==> config.mk <==
export PLATFORM = ihp-sg13g2
export DESIGN_NAME = lagd_mem_bank_ctrl
export DESIGN_NICKNAME = d
export VERILOG_FILES = /design/src/rtl/lagd_mem_bank_ctrl.sv
export SDC_FILE = /design/constraint.sdc
export NUM_CORES = 1
export LEC_CHECK = 0
export BUFFER_PORTS_ARGS = -buffer_cell sg13g2_buf_2
export CAP_MARGIN = 15
export CORE_ASPECT_RATIO = 1.5
export CORE_MARGIN = 20
export CORE_UTILIZATION = 40
export DETAILED_ROUTE_END_ITERATION = 10
export PLACE_DENSITY = 0.71
export SYNTH_ARGS = -nofsm -noshare
export SYNTH_HDL_FRONTEND = slang
export SYNTH_SLANG_ARGS = --single-unit
==> constraint.sdc <==
create_clock -name clk_i -period 6.3 [get_ports clk_i]
set_input_delay 0.63 -clock clk_i [delete_from_list [all_inputs] [get_ports clk_i]]
set_output_delay 0.63 -clock clk_i [all_outputs]
set_load 0.05 [all_outputs]
==> src/rtl/lagd_mem_bank_ctrl.sv <==
// Per-bank SRAM controller: valid/ready word requests become single-cycle macro strobes, and
// responses return in order through a credit-protected FIFO.
module lagd_mem_bank_ctrl #(
    parameter int unsigned AddrWidth         = 11,
    parameter int unsigned WordsPerBank      = 2048,
    parameter int unsigned DataWidth         = 64,
    parameter int unsigned BankAccessLatency = 1,
    parameter int unsigned RspFifoDepth      = 3
) (
    input  logic                   clk_i,
    input  logic                   rst_i,
    input  logic                   req_valid_i,
    output logic                   req_ready_o,
    input  logic [AddrWidth-1:0]   req_addr_i,
    input  logic                   req_we_i,
    input  logic [DataWidth-1:0]   req_wdata_i,
    input  logic [DataWidth/8-1:0] req_strb_i,
    output logic                   rsp_valid_o,
    input  logic                   rsp_ready_i,
    output logic [DataWidth-1:0]   rsp_rdata_o,
    output logic                   rsp_write_o,
    output logic                   rsp_err_o,
    output logic                   sram_req_o,
    output logic                   sram_we_o,
    output logic [AddrWidth-1:0]   sram_addr_o,
    output logic [DataWidth-1:0]   sram_wdata_o,
    output logic [DataWidth/8-1:0] sram_be_o,
    input  logic [DataWidth-1:0]   sram_rdata_i
);

    localparam int unsigned Lat      = BankAccessLatency;
    localparam int unsigned PtrWidth = (RspFifoDepth > 1) ? $clog2(RspFifoDepth) : 1;
    localparam int unsigned CntWidth = $clog2(RspFifoDepth + 1);
    localparam logic [AddrWidth:0]      AddrLimit = (AddrWidth + 1)'(WordsPerBank);
    localparam logic [PtrWidth-1:0]     LastPtr   = PtrWidth'(RspFifoDepth - 1);

    if (BankAccessLatency == 0) begin : g_err_lat
        $error("BankAccessLatency must be at least 1");
    end
    if (RspFifoDepth == 0) begin : g_err_depth
        $error("RspFifoDepth must be at least 1");
    end
    if (64'(WordsPerBank) > (64'(1) << AddrWidth)) begin : g_err_words
        $error("WordsPerBank exceeds the address space");
    end
    if ((DataWidth % 8) != 0) begin : g_err_width
        $error("DataWidth must be a multiple of 8");
    end

    logic                   r_ready;
    logic [Lat-1:0]         r_pipe_vld, r_pipe_we, r_pipe_err;
    logic [DataWidth-1:0]   r_fifo_data [RspFifoDepth];
    logic [RspFifoDepth-1:0] r_fifo_we, r_fifo_err;
    logic [PtrWidth-1:0]    r_wptr, r_rptr;
    logic [CntWidth-1:0]    r_count;

    logic                   w_accept, w_in_range, w_push, w_pop, w_ready_d;
    logic [Lat-1:0]         w_pipe_vld_d, w_pipe_we_d, w_pipe_err_d;
    logic [CntWidth-1:0]    w_count_d;
    logic [DataWidth-1:0]   w_push_data;
    int unsigned            w_occ_d;

    function automatic logic [PtrWidth-1:0] ptr_inc(input logic [PtrWidth-1:0] p);
        return (p == LastPtr) ? '0 : p + PtrWidth'(1);
    endfunction

    assign w_accept   = req_valid_i & r_ready;
    assign w_in_range = {1'b0, req_addr_i} < AddrLimit;
    assign w_push     = r_pipe_vld[Lat-1];
    assign w_pop      = rsp_valid_o & rsp_ready_i;
    // Writes and errors carry no read data; whatever the macro drives is ignored.
    assign w_push_data = (r_pipe_we[Lat-1] | r_pipe_err[Lat-1]) ? '0 : sram_rdata_i;

    always_comb begin
        w_pipe_vld_d = (r_pipe_vld << 1) | Lat'(w_accept);
        w_pipe_we_d  = (r_pipe_we << 1) | Lat'(w_accept & req_we_i);
        w_pipe_err_d = (r_pipe_err << 1) | Lat'(w_accept & ~w_in_range);
        w_count_d    = r_count;
        unique case ({w_push, w_pop})
            2'b10:   w_count_d = r_count + CntWidth'(1);
            2'b01:   w_count_d = r_count - CntWidth'(1);
            default: w_count_d = r_count;
        endcase
        // Every accepted request reserves a FIFO slot until its response is popped.
        w_occ_d   = 32'(w_count_d) + 32'($countones(w_pipe_vld_d));
        w_ready_d = w_occ_d < RspFifoDepth;
    end

    always_ff @(posedge clk_i or posedge rst_i) begin
        if (rst_i) begin
            r_ready    <= 1'b0;
            r_pipe_vld <= '0;
            r_pipe_we  <= '0;
            r_pipe_err <= '0;
            r_wptr     <= '0;
            r_rptr     <= '0;
            r_count    <= '0;
            r_fifo_we  <= '0;
            r_fifo_err <= '0;
            for (int i = 0; i < int'(RspFifoDepth); i++) begin
                r_fifo_data[i] <= '0;
            end
        end else begin
            r_ready    <= w_ready_d;
            r_pipe_vld <= w_pipe_vld_d;
            r_pipe_we  <= w_pipe_we_d;
            r_pipe_err <= w_pipe_err_d;
            r_count    <= w_count_d;
            if (w_push) begin
                r_fifo_data[r_wptr] <= w_push_data;
                r_fifo_we[r_wptr]   <= r_pipe_we[Lat-1];
                r_fifo_err[r_wptr]  <= r_pipe_err[Lat-1];
                r_wptr              <= ptr_inc(r_wptr);
            end
            if (w_pop) begin
                r_rptr <= ptr_inc(r_rptr);
            end
        end
    end

    assign req_ready_o  = r_ready;
    assign rsp_valid_o  = (r_count != '0);
    assign rsp_rdata_o  = rsp_valid_o ? r_fifo_data[r_rptr] : '0;
    assign rsp_write_o  = rsp_valid_o & r_fifo_we[r_rptr];
    assign rsp_err_o    = rsp_valid_o & r_fifo_err[r_rptr];

    assign sram_req_o   = w_accept & w_in_range;
    assign sram_we_o    = sram_req_o & req_we_i;
    assign sram_addr_o  = sram_req_o ? req_addr_i : '0;
    assign sram_wdata_o = sram_req_o ? req_wdata_i : '0;
    assign sram_be_o    = sram_req_o ? (req_we_i ? req_strb_i : '1) : '0;

endmodule
==> ihp-sg13g2_excerpts/config.mk <==
# Excerpt of ihp-sg13g2/config.mk
# A value set with ?= is a default, which the design's own settings replace.
export DONT_USE_CELLS += \
sg13g2_lgcp_1 \
sg13g2_sighold \
sg13g2_slgcp_1 \
sg13g2_dfrbp_2
export IO_PLACER_V ?= Metal2
export IO_PLACER_H ?= Metal3
export MIN_ROUTING_LAYER    ?= Metal2
export MAX_ROUTING_LAYER    ?= Metal5
==> ihp-sg13g2_excerpts/tech.lef <==
# Excerpt of ihp-sg13g2/lef/sg13g2_tech.lef
LAYER Metal2
  TYPE ROUTING ;
  DIRECTION VERTICAL ;
  PITCH 0.48 ;
  WIDTH 0.20 ;
END Metal2
LAYER Metal3
  TYPE ROUTING ;
  DIRECTION HORIZONTAL ;
  PITCH 0.42 ;
  WIDTH 0.20 ;
END Metal3
LAYER Metal4
  TYPE ROUTING ;
  DIRECTION VERTICAL ;
  PITCH 0.48 ;
  WIDTH 0.20 ;
END Metal4
LAYER Metal5
  TYPE ROUTING ;
  DIRECTION HORIZONTAL ;
  PITCH 0.42 ;
  WIDTH 0.20 ;
END Metal5
# Excerpt of ihp-sg13g2/lef/sg13g2_stdcell.lef
SITE CoreSite
  CLASS CORE ;
  SIZE 0.48 BY 3.78 ;
END CoreSite
==> ihp-sg13g2_excerpts/setRC.tcl <==
# Excerpt of ihp-sg13g2/setRC.tcl
# Resistance in kohm and capacitance in pF, per um of wire. Final timing uses extracted values instead.
set_layer_rc -layer Metal2 -resistance 2.53519E-03 -capacitance 1.69121E-04
set_layer_rc -layer Metal3 -resistance 1.54329E-03 -capacitance 1.82832E-04
set_layer_rc -layer Metal4 -resistance 6.31424E-04 -capacitance 1.66454E-04
set_layer_rc -layer Metal5 -resistance 6.84051E-04 -capacitance 8.57431E-05
set_wire_rc -signal -resistance 2.07259E-03 -capacitance 1.73072E-04
set_wire_rc -clock -resistance 2.48603E-03 -capacitance 1.44812E-04
==> ihp-sg13g2_excerpts/cells.lib <==
/* Excerpt of the cell library that the flow read, with its values unchanged. It holds, for a
   selection of cell families, the type with the most instances after synthesis. It also covers part
   of the worst setup path after layout. Delay tables are given for some arcs of that path, cut to
   the rows and columns near its slews and loads. Of an arc's conditions, only those that set its
   delay on the path are kept. The other tables are samples, cut to their first index points. Other
   cells, attributes and tables are omitted. */
/* ihp-sg13g2/lib/sg13g2_stdcell_typ_1p20V_25C.lib */
library (sg13g2_stdcell_typ_1p20V_25C) {
  delay_model : table_lookup;
  capacitive_load_unit (1,pf);
  leakage_power_unit : "1pW";
  time_unit : "1ns";
  voltage_unit : "1V";
  nom_temperature : 25;
  nom_voltage : 1.2;
  operating_conditions (sg13g2_stdcell_typ_1p20V_25C) {
    process : 1;
    temperature : 25;
    voltage : 1.2;
  }
  lu_table_template (TIMING_DELAY_7x7ds1) {
    variable_1 : input_net_transition;
    variable_2 : total_output_net_capacitance;
  }
  power_lut_template (passive_POWER_7x1ds1) {
    variable_1 : input_transition_time;
  }
  cell (sg13g2_a22oi_1) {
    area : 10.8486;
    pin (Y) {
      direction : "output";
      function : "!((A1*A2)+(B1*B2))";
      max_capacitance : 0.3;
      timing () {
        related_pin : "B1";
        timing_sense : negative_unate;
        timing_type : combinational;
        when : "(A1 * !A2)";
        cell_rise (TIMING_DELAY_7x7ds1) {
          index_1 ("0.0186, 0.0966, 0.174");
          index_2 ("0.001, 0.0234");
          values ( \
            "0.0570122, 0.189285", \
            "0.0875936, 0.225227", \
            "0.108453, 0.259634" \
          );
        }
      }
    }
    pin (A1) {
      direction : "input";
      capacitance : 0.00310361;
    }
    pin (A2) {
      direction : "input";
      capacitance : 0.00309569;
    }
    pin (B1) {
      direction : "input";
      capacitance : 0.00303787;
    }
    pin (B2) {
      direction : "input";
      capacitance : 0.00301539;
    }
  }
  cell (sg13g2_and2_1) {
    area : 9.072;
    cell_leakage_power : 137.61;
    pin (X) {
      direction : "output";
      function : "(A*B)";
      max_capacitance : 0.3;
    }
    pin (A) {
      direction : "input";
      capacitance : 0.00254256;
    }
    pin (B) {
      direction : "input";
      capacitance : 0.00253612;
    }
  }
  cell (sg13g2_buf_1) {
    area : 7.2576;
    pin (X) {
      direction : "output";
      function : "A";
      max_capacitance : 0.3;
      timing () {
        related_pin : "A";
        timing_sense : positive_unate;
        timing_type : combinational;
        cell_rise (TIMING_DELAY_7x7ds1) {
          index_1 ("0.0186, 0.0966, 0.174, 0.3294");
          index_2 ("0.0234, 0.039, 0.0648, 0.108");
          values ( \
            "0.115315, 0.158891, 0.230819, 0.350969", \
            "0.149228, 0.192875, 0.26469, 0.385024", \
            "0.170779, 0.214343, 0.286279, 0.406452", \
            "0.202704, 0.246186, 0.317797, 0.437829" \
          );
        }
      }
    }
    pin (A) {
      direction : "input";
      capacitance : 0.00226339;
    }
  }
  cell (sg13g2_dfrbpq_1) {
    area : 48.9888;
    cell_leakage_power : 510.516;
    pin (Q) {
      direction : "output";
      function : "IQ";
      max_capacitance : 0.3;
      timing () {
        related_pin : "CLK";
        timing_sense : non_unate;
        timing_type : rising_edge;
        cell_rise (TIMING_DELAY_7x7ds1) {
          index_1 ("0.0186, 0.0966, 0.174");
          index_2 ("0.0234, 0.039, 0.0648");
          values ( \
            "0.221556, 0.264872, 0.336742", \
            "0.259702, 0.303134, 0.374646", \
            "0.28525, 0.328671, 0.400172" \
          );
        }
      }
    }
    pin (CLK) {
      direction : "input";
      capacitance : 0.00276968;
      internal_power () {
        rise_power (passive_POWER_7x1ds1) {
          index_1 ("0.0186, 0.0966, 0.174");
          values ( \
            "0.0110468, 0.0106605, 0.0106869" \
          );
        }
      }
    }
    pin (D) {
      direction : "input";
      capacitance : 0.00141962;
    }
    pin (RESET_B) {
      direction : "input";
      capacitance : 0.00508666;
    }
    ff (IQ,IQN) {
      clear : "RESET_B'";
      clocked_on : "CLK";
      next_state : "D";
    }
  }
  cell (sg13g2_mux2_1) {
    area : 18.144;
    cell_leakage_power : 246.339;
    pin (X) {
      direction : "output";
      function : "(!S*A0)+(S*A1)";
      max_capacitance : 0.3;
      timing () {
        related_pin : "S";
        timing_sense : negative_unate;
        timing_type : combinational;
        when : "(A0 * !A1)";
        cell_fall (TIMING_DELAY_7x7ds1) {
          index_1 ("0.174, 0.3294, 0.6408");
          index_2 ("0.001, 0.0234");
          values ( \
            "0.193266, 0.259153", \
            "0.223782, 0.289763", \
            "0.268417, 0.334422" \
          );
        }
      }
    }
    pin (A0) {
      direction : "input";
      capacitance : 0.00278055;
    }
    pin (A1) {
      direction : "input";
      capacitance : 0.00288461;
    }
    pin (S) {
      direction : "input";
      capacitance : 0.00505031;
    }
  }
  cell (sg13g2_nand2_1) {
    area : 7.2576;
    cell_leakage_power : 81.2456;
    pin (Y) {
      direction : "output";
      function : "!(A*B)";
      max_capacitance : 0.3;
    }
    pin (A) {
      direction : "input";
      capacitance : 0.00288593;
    }
    pin (B) {
      direction : "input";
      capacitance : 0.00297812;
    }
  }
  cell (sg13g2_nor2_1) {
    area : 7.2576;
    pin (Y) {
      direction : "output";
      function : "!(A+B)";
      max_capacitance : 0.3;
      timing () {
        related_pin : "B";
        timing_sense : negative_unate;
        timing_type : combinational;
        cell_fall (TIMING_DELAY_7x7ds1) {
          index_1 ("0.0186, 0.0966");
          index_2 ("0.001, 0.0234");
          values ( \
            "0.0219387, 0.0737406", \
            "0.0431965, 0.119781" \
          );
        }
      }
    }
    pin (A) {
      direction : "input";
      capacitance : 0.00304068;
    }
    pin (B) {
      direction : "input";
      capacitance : 0.00291906;
    }
  }
  cell (sg13g2_o21ai_1) {
    area : 9.072;
    cell_leakage_power : 126.64;
    pin (Y) {
      direction : "output";
      function : "!((A1+A2)*B1)";
      max_capacitance : 0.3;
    }
    pin (A1) {
      direction : "input";
      capacitance : 0.00337155;
    }
    pin (A2) {
      direction : "input";
      capacitance : 0.0033406;
    }
    pin (B1) {
      direction : "input";
      capacitance : 0.00320963;
    }
  }
}
* Word level (Yosys, flattened, before mapping)
Index checks and enable logic that the tools add are counted.
** Word-level totals
- Output and inout bits :: 153
- Logic and storage cells :: 61
- Bits in registers :: 207
** Cells by class
- Order comparisons :: 7
- Bitwise logic cells :: 9
- $add $sub $neg :: 5
- Mux-type cells :: 22
- Reduce and logical (&&, ||, !) cells :: 3
- Eq/ne operators :: 4
** Operators by type and width (number)
- 2-to-1 mux 64 bit :: 6
- bitwise mux 192 bit :: 1
- binary-select mux 64 bit (select 2 bit) :: 1
- demux 64 bit (select 2 bit) :: 1
- 2-to-1 mux 8 bit :: 2
- 2-to-1 mux 11 bit :: 1
- adder 2 x 1 -> 2 bit (second input constant) :: 3
- == test 2 bit (second input constant) :: 3
- >= comparator 3 bit (second input constant) :: 2
- < comparator 2 x 3 -> 1 bit (second input constant) :: 2
- inverter 2 -> 3 bit :: 2
- bitwise AND 1 bit :: 5
- binary-select mux 1 bit (select 2 bit) :: 2
- 2-to-1 mux 2 bit :: 2
- one-hot mux 2 bit (2 select lines) :: 1
- adder 2 x 1 -> 3 bit :: 1
- bitwise AND 3 bit :: 1
- bitwise mux 3 bit :: 1
- < comparator 3 x 1 -> 1 bit (second input constant) :: 1
- < comparator 3 x 2 -> 1 bit (second input constant) :: 1
- 2-to-1 mux 1 bit :: 3
- inverter 3 bit :: 1
- demux 1 bit (select 2 bit) :: 1
- == test 2 x 1 -> 1 bit (second input constant) :: 1
- 4 further kinds :: 5

* Logic depth before layout (Yosys ltp)
- Depth after elaboration :: 6
- Mapped depth :: 8

* Least setup slack after synthesis
No wires, ideal clock.
- Kind :: in2out
- Start :: input port req_valid_i
- End :: output port sram_addr_o[0]
- Path buffers :: 2
- Cell stages on the path :: 5
- Slack :: 4.302 ns
- Arrival time :: 1.368 ns
- Cells stage by stage :: nand2_1 > buf_4 > inv_4 > buf_1 > and2_1
** On the way
- Word-level cells in the longest chain between the ends :: 2
** RTL lines
- start: declaration :: RTL line 12 : input logic req_valid_i,
- bitwise AND 1 bit :: RTL line 67 : assign w_accept = req_valid_i & r_ready;
- named net sram_req_o :: RTL line 23 : output logic sram_req_o,
- 2-to-1 mux 11 bit :: RTL line 129 : assign sram_addr_o = sram_req_o ? req_addr_i : '0;
- end: declaration :: RTL line 25 : output logic [AddrWidth-1:0] sram_addr_o,
The timed path passes the listed nets, and every way through them passes these cells.

* Final worst setup path
- Start :: register r_rptr[0]
- End :: output port rsp_rdata_o[48]
** On the way
- Word-level cells in the longest chain between the ends :: 5
** RTL lines
- start: declaration :: RTL line 54 : logic [PtrWidth-1:0] r_wptr, r_rptr;
- start signal: assignment :: RTL line 116 : r_rptr <= ptr_inc(r_rptr);
- inverter 2 -> 3 bit (implied by the code) :: RTL line 123 : assign rsp_rdata_o = rsp_valid_o ? r_fifo_data[r_rptr] : '0;
- binary-select mux 64 bit (select 2 bit) :: RTL line 123
- 2-to-1 mux 64 bit (implied by the code) (2 in series) :: RTL line 123
- 2-to-1 mux 64 bit :: RTL line 123
- end: declaration :: RTL line 20 : output logic [DataWidth-1:0] rsp_rdata_o,
No other way between the ends. The select of a mux whose other input is x is not followed.

* Use of the excerpt's cells after synthesis
** Cells by type
- dfrbpq_1 :: number 207, area of all instances 10140.7 µm²
- o21ai_1 :: number 198, area of all instances 1796.3 µm²
- nand2_1 :: number 183, area of all instances 1328.1 µm²
- and2_1 :: number 79, area of all instances 716.7 µm²
- mux2_1 :: number 69, area of all instances 1251.9 µm²
- a22oi_1 :: number 68, area of all instances 737.7 µm²
- nor2_1 :: number 67, area of all instances 486.3 µm²
- buf_1 :: number 15, area of all instances 108.9 µm²
- other types (18) :: number 200, area of all instances 2799.6 µm²
- total :: number 1086, area of all instances 19366.1 µm²

* Worst setup path after layout, arc by arc
Loads are pin plus wire capacitance. Wire resistance can move a delay away from a plain table lookup.
** Start of the path
- Kind :: reg2out
- Launch clock arrival :: 0.2870 ns
** Arc by arc
- dfrbpq_1 :: arc CLK to Q, transitions rise to rise, input wire delay 0.0000 ns, input transition 0.0245 ns, load 0.0396 pF, cell delay 0.2689 ns
- buf_1 :: arc A to X, transitions rise to rise, input wire delay 0.0008 ns, input transition 0.1655 ns, load 0.0313 pF, cell delay 0.1900 ns
- buf_1 :: arc A to X, transitions rise to rise, input wire delay 0.0004 ns, input transition 0.1337 ns, load 0.0402 pF, cell delay 0.2059 ns
- buf_1 :: arc A to X, transitions rise to rise, input wire delay 0.0008 ns, input transition 0.1690 ns, load 0.0516 pF, cell delay 0.2474 ns
- buf_1 :: arc A to X, transitions rise to rise, input wire delay 0.0007 ns, input transition 0.2149 ns, load 0.0431 pF, cell delay 0.2337 ns
- buf_1 :: arc A to X, transitions rise to rise, input wire delay 0.0009 ns, input transition 0.1812 ns, load 0.0606 pF, cell delay 0.2750 ns
- mux2_1 :: arc S to X, transitions rise to fall, input wire delay 0.0007 ns, input transition 0.2510 ns, load 0.0064 pF, cell delay 0.2243 ns
- a22oi_1 :: arc B1 to Y, transitions fall to rise, input wire delay 0.0001 ns, input transition 0.0436 ns, load 0.0047 pF, cell delay 0.0890 ns
- nor2_1 :: arc B to Y, transitions rise to fall, input wire delay 0.0000 ns, input transition 0.0842 ns, load 0.0036 pF, cell delay 0.0481 ns
- buf_2 :: arc A to X, transitions fall to fall, input wire delay 0.0000 ns, input transition 0.0470 ns, load 0.0525 pF, cell delay 0.1422 ns
** At the end point
- Arrival time :: 2.2167 ns
- Data required time :: 5.6700 ns
- Slack :: 3.4533 ns

==> results.toml <==
[sta]
slew_viol_final = 0
finalSetupViolCount = 0
whs_ns = 0.272
period_share = 0.452
drv_fanout = 0
rsz0062_at_grt = "no"
fmax_mhz = 351
clock-skew-final_ns = 0.0105
hold_viol = 0
tightest_slew_ns = 0.310
finalCriticalPeriod_ns = 2.85
fin_setup_tns_ns = 0
relSlewSlack = 0.876

[worst_setup_path]
crit_path_frequent_cell = "buf_1"
critical-path-max-stage-delay_ns = 0.28
end_kind = "output port"
arrival_ns = 2.22
path_cells = "buf_1, buf_1, buf_1, buf_1, buf_1, mux2_1, a22oi_1, nor2_1, buf_2"
regToRegSetupSlack_ns = 4.52
cp.required_ns = 5.67
crit_slowest_cell = "buf_1"
cp-start-kind = "register"
criticalPathCategory = "reg2out"
worstPathMaxFanout = 8

[clock_network]
postCtsSetupBuffers = 0
cts_tree = "built"
clk_path_buf_depth = 3
cts_resized = 0
cts_hold_buf = 0
numClockSinks = 207
htreeDepth = 2
numCtsBuffers = 31
clk_pin_slew_ns = 0.03
clkLatencyLatePin_ns = 0.30
root_buffer = "buf_8"

[routing]
drc = 0
num_vias = 8891
avgRoutedWirePerCell_um = 30.1
drt-total-wl_um = 44700
first_iter_violations = 400
detail_route.vias_per_cell = 5.98
antenna_left = 0
first_pass_iters = 4

[cells_and_area]
final_cell_mix = "buf_2, dfrbpq_1, o21ai_1"
fin_area_um2 = 22800
layout-drive-gt1-share = 0.241
area_growth_pct = 18.0
stdcell_count = 1487
num-fill-cells = 2706
num_antenna_cells = 0
final_common_cell = "buf_2"
fin_nets = 1638

[power]
powerDensity_nw_per_um2 = 262
worst_ir_drop_vdd_mv = 5.62
p_total_w = 0.00598
p_leak_nw = 1700

[status]
outcome = "complete, no violations"

[placed_design]
place_congestion = 0.721
dp.cells = 1453
place_area_um2 = 21500
io_buffer_count = 304
hpwl_um = 36400

[grt]
globalRoute.totalOverflow = 0
antenna_found_initial = 0
grt_pass1_wl_um = 67000
track_usage = 0.0851
grt_pass1_vias = 9226
grt_max_degree = 9

[logic_synthesis]
synthCells = 1086
synth.avg_cell_area_um2 = 17.8
synth_flop_cell = "dfrbpq_1"
seq_area_frac_synth = 0.524
syn_area_um2 = 19400
yosysWarnings = 1
ys_types = 26
synth_seq_cells = 207
synth_fp_nets = 1238

[run]
maxCapViolCount = 0

[floorplanning]
core-area_um2 = 47400
n_tap_cell = 0
num_rows = 70
die_x_um = 220
dieArea_um2 = 68000
die_h_um = 310
pin_count = 305
initial_core_util = 0.409

[hold_path]
min_path_type = "reg2reg"
state kept, by name, summed over array words and instances (netlist names):
name,count
r_wptr,2
r_pipe_vld,1
r_pipe_we,1
r_fifo_we,3
r_count,2
r_rptr,2
r_fifo_err,3
r_fifo_data,192
req_ready_o,1
path summary, 6_finish.rpt:
kind | cells after the start | startpoint | end
worst min-delay path | 1 | r_fifo_err[1] | r_fifo_err[1]
min in group asynchronous | 2 | rst_i | r_fifo_data[165]
worst min register to register | 1 | r_fifo_err[1] | r_fifo_err[1]
worst max-delay path | 9 | r_rptr[0] | rsp_rdata_o[48]
max in group asynchronous | 8 | rst_i | r_fifo_data[7]
worst max register to register | 10 | r_pipe_vld | r_fifo_data[39]
routing by layer:
| layer | global-route usage | wire, um | vias to the layer above |
|---|---|---|---|
| Metal1 | - | - | 4602 |
| Metal2 | 0.210 | 23300 | 4170 |
| Metal3 | 0.137 | 20400 | 119 |
| Metal4 | 0.00150 | 1040 | 0 |
| Metal5 | 0 | 0 | - |
critical path: cells and delay by family (launching register included):
kind | cells | cell delay, ns
buffers and inverters | 6 | 1.30
flip-flops | 1 | 0.27
multiplexers | 1 | 0.22
AO/OA/AOI/OAI | 1 | 0.09
AND/OR/NAND/NOR | 1 | 0.05
layout make-up:
cell class / count / area, um^2 / area share
flip-flops and latches: 207 / 10100 / 0.444
multi-input cells: 767 / 7310 / 0.320
repair buffers: 463 / 3910 / 0.171
clock buffers: 33 / 1390 / 0.0607
inverters: 16 / 94.3 / 0.00413
clock inverters: 1 / 5.44 / 0.000238
cell usage after synthesis (2+ instances only):
cell type,number,area share
buf_8,4,0.0049
a21oi_1,10,0.0047
xnor2_1,2,0.0015
nand2_1,183,0.069
nand3_1,2,0.00094
a22oi_1,68,0.038
buf_2,32,0.015
nor2_2,2,0.0011
o21ai_1,198,0.093
buf_16,22,0.052
nor2b_1,2,0.00094
buf_4,23,0.017
and2_1,79,0.037
inv_1,14,0.0039
nand2_2,16,0.0090
dfrbpq_1,207,0.52
nor3_1,2,0.00094
mux2_1,69,0.065
buf_1,15,0.0056
nor2_1,67,0.025
nand2b_1,64,0.030
stage by stage:
step            util  setup slack [ns]
4_1_cts        0.482              3.42
3_5_place_dp   0.453              3.75
5_1_grt        0.482              3.24
3_3_place_gp   0.453              3.82
2_1_floorplan      -              1.95
6_report       0.482              3.45
logic make-up (layout without fill, tap and decap cells):
kind of cell,count (synthesis),count (layout),share of synthesized area
compound gates,277,277,0.136
buf+inv,112,513,0.0991
simple gates,419,419,0.175
flops,207,207,0.524
xor+xnor,2,2,0.00150
mux,69,69,0.0646
power by group:
group / switching [W] / total, W / internal (W)
Sequential: 0.000190 / 0.00276 / 0.00257
Clock: 0.000373 / 0.00107 / 0.000700
Combinational: 0.00141 / 0.00215 / 0.000739
Total: 0.00197 / 0.00598 / 0.00401
Power figures use the tool's default switching activity.
